Note: the PDK is modified. The flow below ran on ASAP7 with modified .lib files, in which the cells' delays, pin capacitances and power were randomly rescaled. The results are therefore not those of the original ASAP7. The other PDK files (.lef, .gds, wire RC) are unchanged.

File: src/rtl/divmmc_pkg.sv
// rtl/divmmc_pkg.sv - shared constants and state encoding for the divMMC SPI path
//
// Purpose: port decode constants, card-select idle value, SPI idle levels
//          and the byte-engine state encoding.
// Ports:   none (package).

package divmmc_pkg;

   localparam logic [7:0] DIVIDE_CONTROL_PORT = 8'hE3;
   localparam logic [7:0] ZXMMC_CONTROL_PORT  = 8'hE7;
   localparam logic [7:0] ZXMMC_SPI_PORT      = 8'hEB;

   localparam logic [1:0] CARD_NONE = 2'b11;

   localparam logic SCLK_IDLE = 1'b0;
   localparam logic MOSI_IDLE = 1'b1;

   typedef enum logic {
      IDLE  = 1'b0,
      SHIFT = 1'b1
   } spi_state_t;

endpackage

File: src/rtl/divmmc_spi_clkgen.sv
// rtl/divmmc_spi_clkgen.sv - SCLK half-period divider for the divMMC SPI engine
//
// Purpose: counts system clocks 0..div-1 while enabled; on the last count it
//          wraps and toggles SCLK. While disabled the counter is held at 0
//          and SCLK sits at its idle level.
// Ports:   clock, reset (async, active-low)
//          enable  - engine is shifting
//          div     - latched half-period length in system clocks
//          tick    - high on the cycle whose rising edge toggles SCLK
//          sclk    - registered SCLK level

module divmmc_spi_clkgen
   import divmmc_pkg::*;
#(
   parameter int CNT_W = 7
) (
   input  logic             clock,
   input  logic             reset,
   input  logic             enable,
   input  logic [CNT_W-1:0] div,
   output logic             tick,
   output logic             sclk
);

   localparam logic [CNT_W-1:0] ONE = CNT_W'(1);

   logic [CNT_W-1:0] cnt;

   assign tick = enable && (cnt == (div - ONE));

   always_ff @(posedge clock or negedge reset) begin
      if (!reset) begin
         cnt  <= '0;
         sclk <= SCLK_IDLE;
      end else if (!enable) begin
         cnt  <= '0;
         sclk <= SCLK_IDLE;
      end else if (tick) begin
         cnt  <= '0;
         sclk <= ~sclk;
      end else begin
         cnt  <= cnt + ONE;
      end
   end

endmodule

File: src/rtl/divmmc_spi_master.sv
// rtl/divmmc_spi_master.sv - divMMC SPI mode-0 byte engine with card-select register
//
// Purpose: shifts one byte per accepted start MSB first, samples MISO on SCLK
//          rising toggles, returns the received byte with a one-cycle done.
// Ports:   clock, reset (async, active-low)
//          start, tx_byte, speed_sel      - transfer request, data, rate select
//          cs_we, cs_d                    - card-select register write
//          busy, done, rx_byte            - transfer status and result
//          card                           - active-low card selects
//          spi_clock, spi_dataout, spi_datain - SCLK, MOSI, MISO

module divmmc_spi_master
   import divmmc_pkg::*;
#(
   parameter int SLOW_DIV = 64,
   parameter int FAST_DIV = 1,
   parameter int CNT_W    = 7
) (
   input  logic       clock,
   input  logic       reset,
   input  logic       start,
   input  logic [7:0] tx_byte,
   input  logic       speed_sel,
   input  logic       cs_we,
   input  logic [1:0] cs_d,
   output logic       busy,
   output logic       done,
   output logic [7:0] rx_byte,
   output logic [1:0] card,
   output logic       spi_clock,
   output logic       spi_dataout,
   input  logic       spi_datain
);

   localparam logic [CNT_W-1:0] SLOW_CNT = CNT_W'(SLOW_DIV);
   localparam logic [CNT_W-1:0] FAST_CNT = CNT_W'(FAST_DIV);

   spi_state_t       state;
   logic [6:0]       tx_shift;   // bits still to send; bit 7 is already on MOSI
   logic [7:0]       rx_shift;
   logic [2:0]       bit_cnt;
   logic [CNT_W-1:0] div_q;
   logic             tick;
   logic             finishing;
   logic             accept;

   divmmc_spi_clkgen #(
      .CNT_W (CNT_W)
   ) u_clkgen (
      .clock  (clock),
      .reset  (reset),
      .enable (state == SHIFT),
      .div    (div_q),
      .tick   (tick),
      .sclk   (spi_clock)
   );

   // The 8th falling toggle ends the byte; a start on that same edge chains
   // the next byte so SCLK never gets an extra cycle between bytes.
   assign finishing = (state == SHIFT) && tick && spi_clock && (bit_cnt == 3'd7);
   assign accept    = start && ((state == IDLE) || finishing);

   always_ff @(posedge clock or negedge reset) begin
      if (!reset) begin
         state       <= IDLE;
         tx_shift    <= '1;
         rx_shift    <= 8'hFF;
         bit_cnt     <= '0;
         div_q       <= SLOW_CNT;
         busy        <= 1'b0;
         done        <= 1'b0;
         rx_byte     <= 8'hFF;
         card        <= CARD_NONE;
         spi_dataout <= MOSI_IDLE;
      end else begin
         done <= 1'b0;

         if (finishing) begin
            state       <= IDLE;
            spi_dataout <= MOSI_IDLE;
            rx_byte     <= rx_shift;
            done        <= 1'b1;
            busy        <= 1'b0;
         end else if ((state == SHIFT) && tick) begin
            if (!spi_clock) begin
               rx_shift <= {rx_shift[6:0], spi_datain};
            end else begin
               spi_dataout <= tx_shift[6];
               tx_shift    <= {tx_shift[5:0], 1'b1};
               bit_cnt     <= bit_cnt + 3'd1;
            end
         end

         // Later assignments override the finish path on a chained start.
         if (accept) begin
            state       <= SHIFT;
            tx_shift    <= tx_byte[6:0];
            spi_dataout <= tx_byte[7];
            busy        <= 1'b1;
            bit_cnt     <= '0;
            div_q       <= speed_sel ? FAST_CNT : SLOW_CNT;
         end

         if (cs_we) begin
            card <= cs_d;
         end
      end
   end

endmodule
File: config.mk
export PLATFORM = asap7
export DESIGN_NAME = divmmc_spi_master
export DESIGN_NICKNAME = d
export VERILOG_FILES = /design/src/rtl/divmmc_pkg.sv /design/src/rtl/divmmc_spi_clkgen.sv /design/src/rtl/divmmc_spi_master.sv
export SDC_FILE = /design/constraint.sdc
export NUM_CORES = 1
export LEC_CHECK = 0
export BUFFER_PORTS_ARGS = -buffer_cell BUFx3_ASAP7_75t_R
export CAP_MARGIN = 20
export CORE_MARGIN = 1
export CORE_UTILIZATION = 55
export CORNER = TC
export DETAILED_ROUTE_END_ITERATION = 8
export PLACE_DENSITY = 0.74
export REMOVE_ABC_BUFFERS = 1
export SLEW_MARGIN = 0
export SYNTH_ARGS = -nofsm -noshare
export SYNTH_HDL_FRONTEND = slang
export SYNTH_SLANG_ARGS = --single-unit
export TC_NLDM_LIB_FILES = /design/modified/asap7sc7p5t_AO_RVT_TT_nldm_211120.lib /design/modified/asap7sc7p5t_INVBUF_RVT_TT_nldm_220122.lib /design/modified/asap7sc7p5t_OA_RVT_TT_nldm_211120.lib /design/modified/asap7sc7p5t_SIMPLE_RVT_TT_nldm_211120.lib /design/modified/asap7sc7p5t_SEQ_RVT_TT_nldm_220123.lib
File: constraint.sdc
# times in ps, capacitances in fF
create_clock -name clock -period 1046 [get_ports clock]
set_input_delay 52.3 -clock clock [delete_from_list [all_inputs] [get_ports clock]]
set_output_delay 52.3 -clock clock [all_outputs]
set_load 3 [all_outputs]
File: asap7_excerpts/config.mk
# Some lines of asap7/config.mk
# A value set with ?= is a default, which the design's own settings replace.
export DONT_USE_CELLS          = *x1p*_ASAP7* *xp*_ASAP7*
export DONT_USE_CELLS          += SDF* ICG*
export IO_PLACER_H             ?= M4
export IO_PLACER_V             ?= M5
export MIN_ROUTING_LAYER       ?= M2
export MIN_CLK_ROUTING_LAYER   ?= M4
export MAX_ROUTING_LAYER       ?= M7
File: asap7_excerpts/tech.lef
# Some lines of asap7/lef/asap7_tech_1x_201209.lef
LAYER M1
  TYPE ROUTING ;
  DIRECTION VERTICAL ;
  PITCH 0.036 ;
  WIDTH 0.018 ;
END M1
LAYER M2
  TYPE ROUTING ;
  DIRECTION HORIZONTAL ;
  WIDTH 0.018 ;
  PITCH 0.045 0.036 ;
END M2
LAYER M3
  TYPE ROUTING ;
  DIRECTION VERTICAL ;
  PITCH 0.036 ;
  WIDTH 0.018 ;
END M3
LAYER M4
  TYPE ROUTING ;
  DIRECTION HORIZONTAL ;
  PITCH 0.048 ;
  WIDTH 0.024 ;
END M4
LAYER M5
  TYPE ROUTING ;
  DIRECTION VERTICAL ;
  PITCH 0.048 ;
  WIDTH 0.024 ;
END M5
LAYER M6
  TYPE ROUTING ;
  DIRECTION HORIZONTAL ;
  PITCH 0.064 ;
  WIDTH 0.032 ;
END M6
LAYER M7
  TYPE ROUTING ;
  DIRECTION VERTICAL ;
  PITCH 0.064 ;
  WIDTH 0.032 ;
  TYPE ROUTING ;
  DIRECTION VERTICAL ;
END M7
# Some lines of asap7/lef/asap7sc7p5t_28_R_1x_220121a.lef
SITE asap7sc7p5t
  CLASS CORE ;
  SIZE 0.054 BY 0.270 ;
END asap7sc7p5t
File: asap7_excerpts/setRC.tcl
# Some lines of asap7/setRC.tcl
# Resistance in kohm and capacitance in fF, per um of wire. Final timing uses extracted values instead.
set_layer_rc -layer M2 -resistance 4.62311E-02 -capacitance 1.84542E-01
set_layer_rc -layer M3 -resistance 3.63251E-02 -capacitance 1.53955E-01
set_layer_rc -layer M4 -resistance 2.03083E-02 -capacitance 1.89434E-01
set_layer_rc -layer M5 -resistance 1.93005E-02 -capacitance 1.71593E-01
set_layer_rc -layer M6 -resistance 1.18619E-02 -capacitance 1.76146E-01
set_layer_rc -layer M7 -resistance 1.25311E-02 -capacitance 1.47030E-01
set_wire_rc -signal -resistance 3.23151E-02 -capacitance 1.73323E-01
set_wire_rc -clock -resistance 5.13971E-02 -capacitance 1.44549E-01
File: asap7_excerpts/modified/cells.lib
/* modified .lib: these are not the original PDK's values */
/* An excerpt, not the whole library; the values are the modified ones that the flow read. It holds,
   for a selection of cell families, the type with the most instances after synthesis of run 1. Some
   cells of the worst setup path after layout of run 1 are included. Delay tables are given for some
   arcs of that path, cut to the rows and columns near its slews and loads. Where several tables fit
   an arc's edges, the slowest sets its delay; tables that set no delay on this path are left out.
   The other tables are samples, cut to their first index points. Units and nominal conditions, the
   same in each file, are given once. Other cells, attributes and tables are omitted. */
/* /design/modified/asap7sc7p5t_AO_RVT_TT_nldm_211120.lib (modified) */
library (asap7sc7p5t_AO_RVT_TT_nldm_211120) {
  delay_model : table_lookup;
  capacitive_load_unit (1,ff);
  leakage_power_unit : "1pW";
  time_unit : "1ps";
  voltage_unit : "1V";
  nom_voltage : 0.7;
  lu_table_template (delay_template_7x7_x1) {
    variable_1 : input_net_transition;
    variable_2 : total_output_net_capacitance;
  }
  cell (AO21x1_ASAP7_75t_R) {
    area : 0.08748;
    leakage_power () {
      value : 157.733;
    }
    pin (Y) {
      direction : output;
      function : "(A1 * A2) + (B)";
    }
    pin (A1) {
      direction : input;
      capacitance : 0.383657;
      rise_capacitance : 0.383657;
      fall_capacitance : 0.377761;
    }
    pin (A2) {
      direction : input;
      capacitance : 0.393314;
      rise_capacitance : 0.393314;
      fall_capacitance : 0.393031;
    }
    pin (B) {
      direction : input;
      capacitance : 0.393809;
      rise_capacitance : 0.389512;
      fall_capacitance : 0.393809;
    }
  }
  cell (AO32x1_ASAP7_75t_R) {
    area : 0.11664;
    pin (Y) {
      direction : output;
      function : "(A1 * A2 * A3) + (B1 * B2)";
      timing () {
        related_pin : "B2";
        timing_sense : positive_unate;
        timing_type : combinational;
        when : "(A1 * A2 * !A3 * B1)";
        cell_rise (delay_template_7x7_x1) {
          index_1 ("5, 10, 20, 40");
          index_2 ("0.72, 1.44");
          values ( \
            "43.1234, 50.619", \
            "45.2559, 52.7664", \
            "49.5425, 57.0437", \
            "57.0656, 64.6849" \
          );
        }
      }
    }
    pin (A1) {
      direction : input;
      capacitance : 0.346655;
      rise_capacitance : 0.343973;
      fall_capacitance : 0.346655;
    }
    pin (A2) {
      direction : input;
      capacitance : 0.287642;
      rise_capacitance : 0.287642;
      fall_capacitance : 0.285096;
    }
    pin (A3) {
      direction : input;
      capacitance : 0.321076;
      rise_capacitance : 0.321076;
      fall_capacitance : 0.318125;
    }
    pin (B1) {
      direction : input;
      capacitance : 0.305705;
      rise_capacitance : 0.305705;
      fall_capacitance : 0.305696;
    }
    pin (B2) {
      direction : input;
      capacitance : 0.276782;
      rise_capacitance : 0.276782;
      fall_capacitance : 0.272877;
    }
  }
}
/* /design/modified/asap7sc7p5t_INVBUF_RVT_TT_nldm_220122.lib (modified) */
library (asap7sc7p5t_INVBUF_RVT_TT_nldm_211120) {
  lu_table_template (delay_template_7x7_x1) {
    variable_1 : input_net_transition;
    variable_2 : total_output_net_capacitance;
  }
  cell (BUFx2_ASAP7_75t_R) {
    area : 0.0729;
    leakage_power () {
      value : 305.594;
    }
    pin (Y) {
      direction : output;
      function : "A";
    }
    pin (A) {
      direction : input;
      capacitance : 0.42208;
      rise_capacitance : 0.42208;
      fall_capacitance : 0.422042;
    }
  }
  cell (BUFx3_ASAP7_75t_R) {
    area : 0.08748;
    pin (Y) {
      direction : output;
      function : "A";
      timing () {
        related_pin : "A";
        timing_sense : positive_unate;
        timing_type : combinational;
        cell_rise (delay_template_7x7_x1) {
          index_1 ("20, 40, 80");
          index_2 ("5.76, 11.52");
          values ( \
            "31.814, 41.0182", \
            "38.1488, 47.469", \
            "46.6786, 56.006" \
          );
        }
      }
    }
    pin (A) {
      direction : input;
      capacitance : 0.497376;
      rise_capacitance : 0.497376;
      fall_capacitance : 0.497357;
    }
  }
  cell (INVx1_ASAP7_75t_R) {
    area : 0.04374;
    leakage_power () {
      value : 96.1785;
    }
    pin (Y) {
      direction : output;
      function : "!A";
      timing () {
        related_pin : "A";
        timing_sense : negative_unate;
        timing_type : combinational;
        cell_rise (delay_template_7x7_x1) {
          index_1 ("5, 10");
          index_2 ("0.72, 1.44, 2.88");
          values ( \
            "8.15044, 11.6127, 18.3791", \
            "10.2652, 13.7068, 20.4292" \
          );
        }
      }
    }
    pin (A) {
      direction : input;
      capacitance : 0.446348;
      rise_capacitance : 0.446348;
      fall_capacitance : 0.446146;
    }
  }
}
/* /design/modified/asap7sc7p5t_OA_RVT_TT_nldm_211120.lib (modified) */
library (asap7sc7p5t_OA_RVT_TT_nldm_211120) {
  lu_table_template (delay_template_7x7_x1) {
    variable_1 : input_net_transition;
    variable_2 : total_output_net_capacitance;
  }
  power_lut_template (power_template_7x7_x1) {
    variable_1 : input_transition_time;
    variable_2 : total_output_net_capacitance;
  }
  cell (OA211x2_ASAP7_75t_R) {
    area : 0.11664;
    pin (Y) {
      direction : output;
      function : "(A1 * B * C) + (A2 * B * C)";
      timing () {
        related_pin : "C";
        timing_sense : positive_unate;
        timing_type : combinational;
        when : "(A1 * !A2 * B)";
        cell_rise (delay_template_7x7_x1) {
          index_1 ("40, 80");
          index_2 ("1.44, 2.88, 5.76");
          values ( \
            "45.7583, 51.4577, 60.9847", \
            "52.7853, 58.6268, 68.2734" \
          );
        }
      }
    }
    pin (A1) {
      direction : input;
      capacitance : 0.434402;
      rise_capacitance : 0.429979;
      fall_capacitance : 0.434402;
    }
    pin (A2) {
      direction : input;
      capacitance : 0.460048;
      rise_capacitance : 0.459819;
      fall_capacitance : 0.460048;
    }
    pin (B) {
      direction : input;
      capacitance : 0.350493;
      rise_capacitance : 0.350493;
      fall_capacitance : 0.344919;
    }
    pin (C) {
      direction : input;
      capacitance : 0.359964;
      rise_capacitance : 0.359964;
      fall_capacitance : 0.352312;
    }
  }
  cell (OA21x2_ASAP7_75t_R) {
    area : 0.10206;
    leakage_power () {
      value : 202.717;
    }
    pin (Y) {
      direction : output;
      function : "(A1 * B) + (A2 * B)";
      internal_power () {
        related_pin : "B";
        when : "(!A1 * A2)";
        rise_power (power_template_7x7_x1) {
          index_1 ("5, 10, 20");
          index_2 ("1.44, 2.88, 5.76");
          values ( \
            "0.274611, 0.287882, 0.301346", \
            "0.268757, 0.281627, 0.295435", \
            "0.262141, 0.268099, 0.283096" \
          );
        }
      }
    }
    pin (A1) {
      direction : input;
      capacitance : 0.493669;
      rise_capacitance : 0.486959;
      fall_capacitance : 0.493669;
    }
    pin (A2) {
      direction : input;
      capacitance : 0.520553;
      rise_capacitance : 0.519692;
      fall_capacitance : 0.520553;
    }
    pin (B) {
      direction : input;
      capacitance : 0.509662;
      rise_capacitance : 0.509662;
      fall_capacitance : 0.502949;
    }
  }
}
/* /design/modified/asap7sc7p5t_SIMPLE_RVT_TT_nldm_211120.lib (modified) */
library (asap7sc7p5t_SIMPLE_RVT_TT_nldm_211120) {
  lu_table_template (delay_template_7x7_x1) {
    variable_1 : input_net_transition;
    variable_2 : total_output_net_capacitance;
  }
  power_lut_template (power_template_7x7_x1) {
    variable_1 : input_transition_time;
    variable_2 : total_output_net_capacitance;
  }
  cell (AND3x1_ASAP7_75t_R) {
    area : 0.08748;
    leakage_power () {
      value : 122.927;
    }
    pin (Y) {
      direction : output;
      function : "(A * B * C)";
      timing () {
        related_pin : "A";
        timing_sense : positive_unate;
        timing_type : combinational;
        cell_rise (delay_template_7x7_x1) {
          index_1 ("5, 10");
          index_2 ("0.72, 1.44");
          values ( \
            "27.16, 31.8501", \
            "28.7668, 33.5156" \
          );
        }
      }
    }
    pin (A) {
      direction : input;
      capacitance : 0.401033;
      rise_capacitance : 0.400589;
      fall_capacitance : 0.401033;
    }
    pin (B) {
      direction : input;
      capacitance : 0.37605;
      rise_capacitance : 0.37605;
      fall_capacitance : 0.367949;
    }
    pin (C) {
      direction : input;
      capacitance : 0.375557;
      rise_capacitance : 0.375557;
      fall_capacitance : 0.366708;
    }
  }
  cell (NAND2x1_ASAP7_75t_R) {
    area : 0.08748;
    leakage_power () {
      value : 99.4467;
    }
    pin (Y) {
      direction : output;
      function : "(!A) + (!B)";
      timing () {
        related_pin : "A";
        timing_sense : negative_unate;
        timing_type : combinational;
        cell_rise (delay_template_7x7_x1) {
          index_1 ("5, 10, 20");
          index_2 ("0.72, 1.44, 2.88");
          values ( \
            "14.8393, 19.0781, 27.3456", \
            "17.2923, 21.6702, 29.9102", \
            "22.5235, 26.8189, 35.161" \
          );
        }
      }
      internal_power () {
        related_pin : "B";
        rise_power (power_template_7x7_x1) {
          index_1 ("5, 10");
          index_2 ("0.72, 1.44");
          values ( \
            "0.211346, 0.219753", \
            "0.203031, 0.209618" \
          );
        }
      }
    }
    pin (A) {
      direction : input;
      capacitance : 1.02979;
      rise_capacitance : 1.02979;
      fall_capacitance : 0.99213;
    }
    pin (B) {
      direction : input;
      capacitance : 1.02994;
      rise_capacitance : 1.0284;
      fall_capacitance : 1.02994;
    }
  }
  cell (NOR2x1_ASAP7_75t_R) {
    area : 0.08748;
    leakage_power () {
      value : 140.327;
    }
    pin (Y) {
      direction : output;
      function : "(!A * !B)";
      timing () {
        related_pin : "A";
        timing_sense : negative_unate;
        timing_type : combinational;
        cell_rise (delay_template_7x7_x1) {
          index_1 ("5, 10");
          index_2 ("0.72, 1.44, 2.88");
          values ( \
            "9.97086, 12.985, 18.923", \
            "11.5862, 14.6242, 20.593" \
          );
        }
      }
    }
    pin (A) {
      direction : input;
      capacitance : 0.831129;
      rise_capacitance : 0.799907;
      fall_capacitance : 0.831129;
    }
    pin (B) {
      direction : input;
      capacitance : 0.844259;
      rise_capacitance : 0.844259;
      fall_capacitance : 0.842209;
    }
  }
  cell (OR3x1_ASAP7_75t_R) {
    area : 0.08748;
    leakage_power () {
      value : 124.471;
    }
    pin (Y) {
      direction : output;
      function : "(A) + (B) + (C)";
      timing () {
        related_pin : "B";
        timing_sense : positive_unate;
        timing_type : combinational;
        cell_fall (delay_template_7x7_x1) {
          index_1 ("20, 40, 80");
          index_2 ("0.72, 1.44, 2.88");
          values ( \
            "38.398, 42.846, 50.2046", \
            "43.9535, 48.4557, 55.8748", \
            "52.317, 57.0489, 64.7287" \
          );
        }
      }
    }
    pin (A) {
      direction : input;
      capacitance : 0.538273;
      rise_capacitance : 0.538273;
      fall_capacitance : 0.536365;
    }
    pin (B) {
      direction : input;
      capacitance : 0.503286;
      rise_capacitance : 0.492986;
      fall_capacitance : 0.503286;
    }
    pin (C) {
      direction : input;
      capacitance : 0.503547;
      rise_capacitance : 0.492285;
      fall_capacitance : 0.503547;
    }
  }
  cell (OR4x1_ASAP7_75t_R) {
    area : 0.10206;
    pin (Y) {
      direction : output;
      function : "(A) + (B) + (C) + (D)";
      timing () {
        related_pin : "B";
        timing_sense : positive_unate;
        timing_type : combinational;
        cell_fall (delay_template_7x7_x1) {
          index_1 ("80, 160, 320");
          index_2 ("2.88, 5.76");
          values ( \
            "75.0071, 89.0713", \
            "89.5094, 103.744", \
            "112.495, 127.2" \
          );
        }
      }
    }
    pin (A) {
      direction : input;
      capacitance : 0.542519;
      rise_capacitance : 0.542519;
      fall_capacitance : 0.539173;
    }
    pin (B) {
      direction : input;
      capacitance : 0.502188;
      rise_capacitance : 0.492377;
      fall_capacitance : 0.502188;
    }
    pin (C) {
      direction : input;
      capacitance : 0.498477;
      rise_capacitance : 0.488696;
      fall_capacitance : 0.498477;
    }
    pin (D) {
      direction : input;
      capacitance : 0.516181;
      rise_capacitance : 0.504861;
      fall_capacitance : 0.516181;
    }
  }
  cell (TIEHIx1_ASAP7_75t_R) {
    area : 0.04374;
    leakage_power () {
      value : 1.16619;
    }
    pin (H) {
      direction : output;
      function : "1";
    }
  }
  cell (XOR2x2_ASAP7_75t_R) {
    area : 0.16038;
    leakage_power () {
      value : 270.403;
    }
    pin (Y) {
      direction : output;
      function : "(A * !B) + (!A * B)";
      timing () {
        related_pin : "A";
        timing_sense : positive_unate;
        timing_type : combinational;
        when : "!B";
        cell_rise (delay_template_7x7_x1) {
          index_1 ("5, 10");
          index_2 ("1.44, 2.88, 5.76");
          values ( \
            "28.2207, 33.0068, 41.2094", \
            "29.6986, 34.4814, 42.6839" \
          );
        }
      }
    }
    pin (A) {
      direction : input;
      capacitance : 0.865587;
      rise_capacitance : 0.788798;
      fall_capacitance : 0.865587;
    }
    pin (B) {
      direction : input;
      capacitance : 0.913709;
      rise_capacitance : 0.913709;
      fall_capacitance : 0.906477;
    }
  }
}
/* /design/modified/asap7sc7p5t_SEQ_RVT_TT_nldm_220123.lib (modified) */
library (asap7sc7p5t_SEQ_RVT_TT_nldm_220123) {
  lu_table_template (delay_template_7x7) {
    variable_1 : input_net_transition;
    variable_2 : total_output_net_capacitance;
  }
  power_lut_template (passive_power_template_7x1) {
    variable_1 : input_transition_time;
  }
  cell (DFFASRHQNx1_ASAP7_75t_R) {
    area : 0.37908;
    leakage_power () {
      value : 438.604;
    }
    pin (QN) {
      direction : output;
      function : "IQN";
      timing () {
        related_pin : "CLK";
        timing_sense : non_unate;
        timing_type : rising_edge;
        cell_fall (delay_template_7x7) {
          index_1 ("40, 80");
          index_2 ("2.88, 5.76");
          values ( \
            "141.133, 165.451", \
            "156.012, 180.337" \
          );
        }
      }
    }
    pin (CLK) {
      direction : input;
      capacitance : 0.444383;
      rise_capacitance : 0.444383;
      fall_capacitance : 0.442652;
      internal_power () {
        when : "(!D * !RESETN * !SETN * !QN)";
        rise_power (passive_power_template_7x1) {
          index_1 ("5, 10");
          values ( \
            "0.288375, 0.285237" \
          );
        }
      }
    }
    pin (D) {
      direction : input;
      capacitance : 0.539212;
      rise_capacitance : 0.539212;
      fall_capacitance : 0.536405;
    }
    pin (RESETN) {
      direction : input;
      capacitance : 0.710198;
      rise_capacitance : 0.710198;
      fall_capacitance : 0.707831;
    }
    pin (SETN) {
      direction : input;
      capacitance : 1.03627;
      rise_capacitance : 1.03415;
      fall_capacitance : 1.03627;
    }
    ff (IQN,IQNN) {
      clear : "!SETN";
      clocked_on : "CLK";
      next_state : "!D";
      preset : "!RESETN";
    }
  }
}
Results with the modified .lib:
==> The excerpt's cells in the synthesized netlist of run 1 <==
{ "synth_cell_usage": {"columns": ["lib_cell", "count", "area_um2"], "rows": [
  ["DFFASRHQNx1", 41, 15.542],
  ["INVx1", 40, 1.750],
  ["NAND2x1", 24, 2.100],
  ["OA21x2", 19, 1.939],
  ["BUFx2", 17, 1.239],
  ["AO21x1", 14, 1.225],
  ["OR3x1", 8, 0.700],
  ["OA211x2", 7, 0.816],
  ["AND3x1", 6, 0.525],
  ["NOR2x1", 6, 0.525],
  ["OR4x1", 3, 0.306],
  ["XOR2x2", 2, 0.321],
  ["BUFx3", 2, 0.175],
  ["AO32x1", 1, 0.117],
  ["TIEHIx1", 1, 0.044],
  ["other types (16)", 33, 4.301],
  ["total", 224, 31.624]
]} }

==> Slew, load and delay along the final worst setup path of run 1 <==
With extracted wires. A load is pins plus wire; the timer also models wire resistance, so a delay can differ from the table's value at that load.
{ "layout_path_start": {"kind": "flip-flop to flip-flop", "launch_clock_arrival_ps": 61.5} }
{ "layout_arcs": {"columns": ["lib_cell", "pins", "edges", "wire_delay_in_ps", "input_transition_ps", "load_cap_fF", "cell_delay_ps", "t_out_ps"], "rows": [
  ["DFFASRHQNx1", "CLK->QN", "rise->fall", 0.0, 41.8, 5.08, 160.1, 221.6],
  ["OR4x1", "B->Y", "fall->fall", 0.4, 98.6, 4.14, 84.4, 306.5],
  ["OR3x1", "B->Y", "fall->fall", 0.2, 49.7, 0.72, 45.9, 352.6],
  ["AOI221x1", "B2->Y", "fall->rise", 0.1, 16.1, 0.55, 29.3, 382.0],
  ["BUFx3", "A->Y", "rise->rise", 0.0, 61.8, 8.54, 46.2, 428.2],
  ["AO22x2", "B1->Y", "rise->rise", 0.9, 37.9, 5.94, 73.8, 502.9],
  ["OA211x2", "C->Y", "rise->rise", 0.3, 64.5, 0.38, 45.8, 549.1],
  ["AO32x1", "B2->Y", "rise->rise", 0.0, 18.0, 0.58, 47.2, 596.3]
]} }
{ "layout_path_end": {"arrival_time_ps": 596.4, "t_required_ps": 1076.0, "path_slack_ps": 479.6} }

Results with the modified .lib:
==> results of run 1 <==
worst min-delay path, stage by stage:
cell and delay [ps]:
BUFx3 14, INVx1 9, OA21x2 32
worst paths after layout:
check | to | cells after the start | startpoint | slack (ps)
worst max register to register | tx_shift[1]$_DFFE_PN1P_ | 7 | u_clkgen.cnt[0]$_DFF_PN0_ | 480
worst min register to register | tx_shift[4]$_DFFE_PN1P_ | 1 | tx_shift[4]$_DFFE_PN1P_ | 102
worst min-delay path | div_q[6]$_DFFE_PN1P_ | 3 | speed_sel | 5
min in group asynchronous | bit_cnt[2]$_DFFE_PN0P_ | 3 | reset | 12
worst max-delay path | tx_shift[1]$_DFFE_PN1P_ | 7 | u_clkgen.cnt[0]$_DFF_PN0_ | 480
max in group asynchronous | tx_shift[4]$_DFFE_PN1P_ | 3 | reset | 923
metrics by stage:
step                      power [mW]  util (%)
final                         0.1736     67.76
after global routing          0.1789     67.76
after CTS                     0.1738     67.76
after detailed placement      0.1376     65.28
after global placement        0.1368     65.28
after floorplan               0.1257         -
synthesized netlist by cell type, drive strengths merged (3+ instances only):
library cell / number
DFFASRHQN: 41
INV: 40
NAND2: 25
BUF: 22
OA21: 19
AO21: 14
OR3: 8
OA211: 7
AND3: 6
NOR2: 6
AND2: 5
AOI22: 5
AND4: 3
OR2: 3
OR4: 3
metal layers:
| layer | part of all wire, % | wire length, um | vias up |
|---|---|---|---|
| M1 | - | - | 798 |
| M2 | 38 | 180 | 1110 |
| M3 | 49 | 233 | 110 |
| M4 | 8.8 | 42 | 24 |
| M5 | 5.0 | 24 | 0 |
| M6 | 0 | 0 | 0 |
| M7 | 0 | 0 | - |
final cells by class:
type	count	area (um^2)	share of cell area [%]
Sequential cell	41	15.54	41.92
Multi-Input combinational cell	120	12.44	33.54
Timing Repair Buffer	37	3.135	8.455
Tie cell	41	1.793	4.837
Inverter	40	1.750	4.719
Tap cell	54	1.575	4.247
Clock buffer	6	0.6853	1.848
Clock inverter	2	0.1604	0.4326
flip-flops by register name, indices dropped and copies added (netlist names):
register,cells
rx_byte,8
card,2
bit_cnt,3
u_clkgen.cnt,7
state,1
tx_shift,7
spi_dataout,1
u_clkgen.sclk,1
done,1
div_q,2
rx_shift,8
kinds of logic after synthesis:
logic type / share of synthesized area [%]
DFF: 49.15
xor gates and xnor gates: 2.075
AOI/OAI and AO/OA: 19.09
other: 0.1383
buffers and inverters: 11.39
and+or+nand+nor: 18.17
placed cells by master (no fill, tap or decap), drive strengths merged, types with 2 or more instances in the layout:
| cell | synthesis | routed |
|---|---|---|
| BUF | 22 | 43 |
| INV | 40 | 42 |
| DFFASRHQN | 41 | 41 |
| TIEHI | 1 | 41 |
| NAND2 | 25 | 25 |
| OA21 | 19 | 19 |
| AO21 | 14 | 14 |
| OR3 | 8 | 8 |
| OA211 | 7 | 7 |
| AND3 | 6 | 6 |
| NOR2 | 6 | 6 |
| AND2 | 5 | 5 |
| AOI22 | 5 | 5 |
| OR4 | 3 | 3 |
| OR2 | 3 | 3 |
| AND4 | 3 | 3 |
| XOR2 | 2 | 2 |
| NAND3 | 2 | 2 |
| AO221 | 2 | 2 |
| AOI21 | 2 | 2 |
| XNOR2 | 2 | 2 |
power by group:
part | switching [mW] | internal [mW]
Combinational | 0.0225 | 0.0402
Sequential | 0.0118 | 0.0624
Clock | 0.0147 | 0.0219
==> results.py, run 1 <==
metrics = {
    "detailed_routing": {
        "final_antenna_net_count": 0,
        "drt_first_iter_violations": 74,
        "route.detailed.drc": 0,
        "vias_per_cell": 5.988,
        "first_pass_iters": 4,
        "wl_per_cell_um": 1.408,
        "vias": 2042,
        "routed_wl_um": 480,
    },
    "place": {
        "place_inst": 326,
        "dp_slack_ps": 486.1,
        "place_hpwl_um": 341.5,
        "place_area_um2": 35.72,
        "gp_congestion": 0.5279,
        "port-buffer-count": 29,
    },
    "flow_run": {
        "cap_violations": 0,
    },
    "global_routing": {
        "gr-usage-m4_pct": 2.646,
        "m3_usage_pct": 13.83,
        "overflow": 0,
        "busiest_layer": "M2",
        "m2_usage_pct": 15.55,
        "grt_max_degree": 32,
        "grt_pass1_vias": 1959,
        "grt_pass1_wl_um": 830,
        "track_usage_pct": 7.082,
    },
    "floorplanning": {
        "core_um2": 54.72,
        "die_x_um": 9.582,
        "die_h_um": 9.582,
        "dieArea_um2": 91.81,
        "ios": 30,
        "initial_core_util_pct": 57.79,
        "num_rows": 27,
    },
    "critical_path": {
        "crit_buf_inv": 1,
        "crit_chain": "OR4x1 -> OR3x1 -> AOI221x1 -> BUFx3 -> AO22x2 -> OA211x2 -> AO32x1",
        "critPathKind": "register to register",
        "crit_family": "compound AO/OA/AOI/OAI gates",
        "start_kind": "register",
        "critical_path.max_fanout": 14,
        "cp.required_ps": 1076,
        "slowest_stage": "DFFASRHQNx1",
        "crit_path_end_kind": "register",
        "slowest_delay_ps": 160,
        "arrival_ps": 596,
    },
    "sta": {
        "slew_viol_final": 0,
        "clock_skew_ps": 5.681,
        "hold_violations": 0,
        "min_period_over_period_pct": 54.15,
        "setup_violations": 0,
        "maxSlewHeadroom_pct": 44.34,
        "rsz0062_at_grt": "no",
        "clock.fmax_ghz": 1.766,
        "fin_hold_ws_ps": 5.003,
        "fin_ws_ps": 479.6,
        "setup_tns_ps": 0,
        "tightest_slew_ps": 178.1,
        "min_period_ps": 566.4,
    },
    "power_and_ir_drop": {
        "max-vdd-ir-drop_uv": 1207,
        "powerDensity_nw_per_um2": 4682,
        "leakage_nw": 40.78,
    },
    "clocking": {
        "cts_buffers": 5,
        "clockBufferDepth": 2,
        "cts_setup_buffers": 0,
        "cts_root_buffer": "BUFx2",
        "cts_tree": "built",
        "worstSkewPairLatency_ps": 62,
        "htreeDepth": 2,
        "numClockSinks": 41,
        "cts-hold-fix-buffers": 7,
        "cts_resized": 0,
        "path_clk_slew_ps": 43,
    },
    "synthesis": {
        "async_reset_ff_share_pct": 100.0,
        "avgSynthCellArea_um2": 0.1412,
        "ys_seq_area_share_pct": 49.15,
        "syn_inst": 224,
        "ys_ff_latch": 41,
        "yosysTopAreaCellShare_pct": 49.15,
        "netlist_top_cells_area": "DFFASRHQNx1, NAND2x1, OA21x2",
        "synth_cell_types": 31,
        "ys.flop_type": "DFFASRHQNx1",
        "synth_largest_area_cell": "DFFASRHQNx1",
        "yosysWarningCount": 1,
        "synth_area_um2": 31.62,
    },
    "finish": {
        "drive_gt1_share_pct": 29.62,
        "finalNetCount": 302,
        "syn_to_final_growth_pct": 17.24,
        "instances_no_fill": 341,
        "antenna_cells": 0,
        "design_area_um2": 37.08,
        "num-fill-cells": 310,
    },
    "outcome": {
        "status": "finished clean",
    },
    "worst_hold_path": {
        "hold_class": "primary input to register",
    },
}
(Power assumes the default switching activity.)
==> run 2: changes to the inputs <==
--- a/config.mk
+++ b/config.mk
@@ -8,10 +8,10 @@
 export BUFFER_PORTS_ARGS = -buffer_cell BUFx3_ASAP7_75t_R
 export CAP_MARGIN = 20
 export CORE_MARGIN = 1
-export CORE_UTILIZATION = 55
+export CORE_UTILIZATION = 52
 export CORNER = TC
 export DETAILED_ROUTE_END_ITERATION = 8
-export PLACE_DENSITY = 0.74
+export PLACE_DENSITY = 0.73
 export REMOVE_ABC_BUFFERS = 1
 export SLEW_MARGIN = 0
 export SYNTH_ARGS = -nofsm -noshare
==> constraint.sdc (replaced) <==
# times in ps, capacitances in fF
create_clock -name clock -period 496 [get_ports clock]
set_input_delay 24.8 -clock clock [delete_from_list [all_inputs] [get_ports clock]]
set_output_delay 24.8 -clock clock [all_outputs]
set_load 3 [all_outputs]
Results with the modified .lib:
==> run 2 against run 1 <==
Net effect: maximum frequency is 15% higher; final cell count increased by 14%; first-iteration DRC count is 41% lower; highest routed layer unchanged.
==> results.py, run 2 (synthesis gave the netlist of run 1 again) <==
metrics = {
    "detailed_routing": {
        "drt_first_iter_violations": 44,
        "first_pass_iters": 2,
        "vias": 2237,
        "vias_per_cell": 5.765,
        "final_antenna_net_count": 0,
        "route.m3.wl_um": 279,
        "wl_m2_um": 189,
        "wl_m4_um": 40,
        "routed_wl_um": 532,
        "wl_per_cell_um": 1.371,
        "route.detailed.drc": 0,
    },
    "sta": {
        "clock.fmax_ghz": 2.032,
        "fin_hold_ws_ps": 3.776,
        "min_period_ps": 492.2,
        "setup_violations": 0,
        "tightest_slew_ps": 131.0,
        "min_period_over_period_pct": 99.24,
        "hold_violations": 0,
        "maxSlewHeadroom_pct": 59.06,
        "setup_tns_ps": 0,
        "rsz0062_at_grt": "yes",
        "slew_viol_final": 0,
        "clock_skew_ps": 6.422,
    },
    "clocking": {
        "clockBufferDepth": 2,
        "worstSkewPairLatency_ps": 64,
        "cts_tree": "built",
        "cts_root_buffer": "BUFx2",
        "cts_buffers": 5,
        "path_clk_slew_ps": 46,
        "htreeDepth": 2,
        "numClockSinks": 41,
    },
    "place": {
        "port-buffer-count": 29,
        "place_area_um2": 37.59,
        "place_hpwl_um": 372.8,
        "gp_congestion": 0.5165,
    },
    "floorplanning": {
        "die_h_um": 9.798,
        "ios": 30,
        "die_x_um": 9.798,
        "num_rows": 28,
        "initial_core_util_pct": 54.17,
        "dieArea_um2": 96.00,
        "core_um2": 58.38,
    },
    "power_and_ir_drop": {
        "leakage_nw": 53.58,
        "powerDensity_nw_per_um2": 9998,
        "power_mw": 0.4121,
        "max-vdd-ir-drop_uv": 3365,
    },
    "critical_path": {
        "critPathKind": "register to register",
        "slowest_delay_ps": 136,
        "crit_start": "div_q[6]$_DFFE_PN1P_",
        "slowest_stage": "DFFASRHQNx1",
        "crit_chain": "XNOR2x1 -> NAND3x1 -> AOI221x1 -> AO22x2 -> OA211x2 -> AOI22x1",
        "regToRegStartpoint": "div_q[6]$_DFFE_PN1P_",
        "crit_path_end_kind": "register",
        "cp.required_ps": 525,
        "start_kind": "register",
        "critical_path.max_fanout": 5,
        "arrival_ps": 521,
    },
    "finish": {
        "top_regs": "rx_byte x8, rx_shift x8",
        "design_area_um2": 41.22,
        "drive_gt1_share_pct": 39.46,
        "finish.utilization_pct": 70.60,
        "syn_to_final_growth_pct": 30.34,
        "final_cell_mix": "BUFx3, DFFASRHQNx1, TIEHIx1",
        "antenna_cells": 0,
        "final_common_cell": "BUFx3",
        "finalNetCount": 347,
    },
    "global_routing": {
        "grt_pass1_vias": 2080,
        "overflow": 0,
        "grt_max_degree": 29,
        "track_usage_pct": 7.053,
        "grt_pass1_wl_um": 891,
    },
    "outcome": {
        "status": "finished clean",
    },
    "worst_hold_path": {
        "hold_class": "primary input to register",
        "hp-start": "tx_byte[7]",
    },
    "flow_run": {
        "cap_violations": 0,
    },
}
## run 2: cell count changes in the layout (fill, tap and decap cells not counted)
cell          before  now
BUFx3             30   56
BUFx2             12   29
AO22x2             1    2
BUFx6f             0    1
CKINVDCx5p33       0    1
INVx1             40   39
## run 2: power breakdown
group	internal, mW	total (mW)	switching (mW)
sequential	0.132	0.147	0.0153
combinational	0.122	0.184	0.0621
clock	0.0482	0.0815	0.0333
total	0.301	0.412	0.111
## run 2: layer usage
layer  track usage [%]  share of wire, %
M4               2.178               7.5
M2               14.85                36
M3               14.55                52
M7                   0                 0
M5               2.838               4.3
M6                   0                 0
## run 2: final cells by class
| cell class | count | area, um^2 |
|---|---|---|
| clock buffers | 6 | 0.6853 |
| clock inverters | 2 | 0.4228 |
| fillers | 337 | 17.16 |
| inverters | 40 | 1.764 |
| multi-input cells | 121 | 12.58 |
| flip-flops and latches | 41 | 15.54 |
| well taps | 56 | 1.633 |
| tie cells | 41 | 1.793 |
| repair buffers | 81 | 6.794 |
## run 2: what timing repair did
| action | 4_1_cts | 5_1_grt |
|---|---|---|
| hold buffers | 24 | 0 |
| cloned | 1 | 0 |
| gates resized for setup | 1 | 1 |
| pin swaps | 1 | 8 |
| setup endpoints to repair | 5 | 15 |
| setup buffers | 0 | 7 |
| hold endpoints to repair | 53 | 0 |
## run 2: metrics by stage
stage / setup WS [ps] / std cells
finish: 3.775 / 388
global route: -6.101 / 388
CTS: 1.116 / 381
detailed placement: 0.1967 / 348
global placement: 17.85 / 348
floorplan: -116.5 / 242
## run 2: path summary, 6_finish.rpt
check / to / slack, ps / cells past startpoint
setup / recovery: tx_shift[2]$_DFFE_PN1P_ / 4 / 6
hold / removal: spi_dataout$_DFFE_PN1P_ / 4 / 5
setup reg to reg: tx_shift[2]$_DFFE_PN1P_ / 4 / 6
hold reg to reg: tx_shift[4]$_DFFE_PN1P_ / 101 / 1
max in group asynchronous: bit_cnt[2]$_DFFE_PN0P_ / 381 / 5
min in group asynchronous: card[1]$_DFFE_PN1P_ / 17 / 4
## run 2: critical path, delay by kind of cell, from the launching register on
family,cells,cell delay [ps]
AO/OA/AOI/OAI,4,236
flip-flops,1,136
XOR/XNOR,1,51
AND/OR/NAND/NOR,1,33
==> run 3: changes to the inputs <==
--- a/config.mk
+++ b/config.mk
@@ -5,13 +5,14 @@
 export SDC_FILE = /design/constraint.sdc
 export NUM_CORES = 1
 export LEC_CHECK = 0
-export BUFFER_PORTS_ARGS = -buffer_cell BUFx3_ASAP7_75t_R
 export CAP_MARGIN = 20
 export CORE_MARGIN = 1
-export CORE_UTILIZATION = 52
+export CORE_UTILIZATION = 55
 export CORNER = TC
 export DETAILED_ROUTE_END_ITERATION = 8
-export PLACE_DENSITY = 0.73
+export DONT_BUFFER_PORTS = 1
+export PLACE_DENSITY = 0.72
+export RECOVER_POWER = 50
 export REMOVE_ABC_BUFFERS = 1
 export SLEW_MARGIN = 0
 export SYNTH_ARGS = -nofsm -noshare
Results with the modified .lib:
==> run 3 against run 2 <==
Net effect: sequential cell count unchanged; non-clock buffer count down 25; via count down 2.4%; die area down 4.4%; sequential power about the same; register-to-register slack better by 7 ps; clock skew up 0.33 ps; global-route usage up 0.46 points; hold slack worse by 0.80 ps; final cell count down 6.7%; critical path depth unchanged; largest cell class unchanged.
==> results.py, run 3 (synthesis gave the netlist of run 1 again) <==
metrics = {
    "detailed_routing": {
        "routed_wl_um": 511,
        "final_antenna_net_count": 0,
        "vias_per_cell": 6.033,
        "drt_first_iter_violations": 21,
        "wl_per_cell_um": 1.412,
        "first_pass_iters": 2,
        "vias": 2184,
        "route.detailed.drc": 0,
    },
    "global_routing": {
        "track_usage_pct": 7.508,
        "grt_max_degree": 29,
        "grt_pass1_wl_um": 881,
        "grt_pass1_vias": 1973,
        "overflow": 0,
    },
    "sta": {
        "min_period_ps": 485.1,
        "fin_hold_ws_ps": 2.979,
        "hold_violations": 0,
        "tightest_slew_ps": 185.8,
        "clock.fmax_ghz": 2.061,
        "slew_viol_final": 0,
        "setup_violations": 0,
        "clock_skew_ps": 6.753,
        "min_period_over_period_pct": 97.80,
        "maxSlewHeadroom_pct": 41.94,
        "rsz0062_at_grt": "no",
    },
    "finish": {
        "syn_to_final_growth_pct": 23.47,
        "num-fill-cells": 267,
        "antenna_cells": 0,
        "top_regs": "rx_byte x8, rx_shift x8",
        "drive_gt1_share_pct": 34.74,
        "final_cell_mix": "DFFASRHQNx1, TIEHIx1, INVx1",
        "instances_no_fill": 362,
        "finalNetCount": 323,
    },
    "clocking": {
        "htreeDepth": 2,
        "cts_root_buffer": "BUFx2",
        "worstSkewPairLatency_ps": 64,
        "cts_tree": "built",
        "cts_buffers": 5,
        "numClockSinks": 41,
        "path_clk_slew_ps": 47,
        "clockBufferDepth": 2,
    },
    "critical_path": {
        "start_kind": "register",
        "arrival_ps": 543,
        "critPathKind": "register to register",
        "crit_path_end_kind": "register",
        "cp.required_ps": 554,
        "critical_path.max_fanout": 4,
    },
    "place": {
        "place_hpwl_um": 336,
        "place_inst": 313,
        "gp_congestion": 0.5208,
        "port-buffer-count": 0,
    },
    "floorplanning": {
        "die_x_um": 9.582,
        "num_rows": 27,
        "core_um2": 54.72,
        "die_h_um": 9.582,
        "ios": 30,
        "dieArea_um2": 91.81,
        "initial_core_util_pct": 57.79,
    },
    "flow_run": {
        "cap_violations": 0,
    },
    "power_and_ir_drop": {
        "max-vdd-ir-drop_uv": 3399,
        "leakage_nw": 43.91,
        "powerDensity_nw_per_um2": 10420,
    },
    "outcome": {
        "status": "finished clean",
    },
    "worst_hold_path": {
        "hold_class": "primary input to register",
    },
}
run 3: routing by layer:
| layer | routed length, um | up-vias | share of wire, % | track usage (%) |
|---|---|---|---|---|
| M4 | 46 | 25 | 9.0 | 2.372 |
| M6 | 0 | 0 | 0 | 0 |
| M3 | 251 | 124 | 49 | 14.74 |
| M7 | 0 | - | 0 | 0 |
| M5 | 19 | 0 | 3.7 | 2.477 |
| M2 | 193 | 1190 | 38 | 17.28 |
| M1 | - | 845 | - | - |
run 3: final timing paths:
check	start	to	slack [ps]	cells after the start
setup / recovery	u_clkgen.cnt[1]$_DFF_PN0_	tx_shift[1]$_DFFE_PN1P_	11	6
hold / removal	tx_byte[6]	tx_shift[6]$_DFFE_PN1P_	3	4
setup reg to reg	u_clkgen.cnt[1]$_DFF_PN0_	tx_shift[1]$_DFFE_PN1P_	11	6
hold reg to reg	tx_shift[6]$_DFFE_PN1P_	tx_shift[6]$_DFFE_PN1P_	102	1
max in group asynchronous	reset	u_clkgen.cnt[6]$_DFF_PN0_	384	3
min in group asynchronous	reset	rx_byte[6]$_DFFE_PN1P_	9	2
run 3: through the flow:
stage | utilization [%] | instance area (um^2) | power [mW] | setup slack [ps] | TNS, ps
after floorplan | - | 31.52 | 0.2651 | -116.5 | -1072
after CTS | 70.45 | 38.55 | 0.4009 | 0.6892 | 0
after global placement | 63.31 | 34.64 | 0.3001 | 6.517 | 0
after detailed placement | 63.31 | 34.64 | 0.3014 | 2.279 | 0
after global routing | 71.36 | 39.05 | 0.4200 | 0.9060 | 0
final | 71.36 | 39.05 | 0.4067 | 10.90 | 0
run 3: power breakdown:
part / switching [mW] / internal, mW
Clock: 0.0335 / 0.0482
Sequential: 0.0160 / 0.132
Combinational: 0.0608 / 0.117
run 3: worst max-delay path: stages (launching register included):
cell	delay (ps)
DFFASRHQNx1	139
AND4x1	44
NAND3x1	27
AOI221x1	45
AO22x2	96
OA211x2	65
AO32x1	62
run 3: what timing repair did:
action / CTS / global route
resized for setup: 0 / 2
pin swaps: 2 / 4
hold buffers: 33 / 1
cloned: 1 / 1
setup endpoints to repair: 6 / 9
setup buffers: 2 / 3
hold endpoints to repair: 55 / 1
run 3: layout make-up:
cell class | instances | area (um^2) | share of cell area [%]
Tie cell | 41 | 1.793 | 4.593
Clock buffer | 6 | 0.6853 | 1.755
Sequential cell | 41 | 15.54 | 39.81
Clock inverter | 2 | 0.4228 | 1.083
Timing Repair Buffer | 56 | 4.461 | 11.43
Tap cell | 54 | 1.575 | 4.033
Multi-Input combinational cell | 122 | 12.82 | 32.82
Inverter | 40 | 1.750 | 4.481
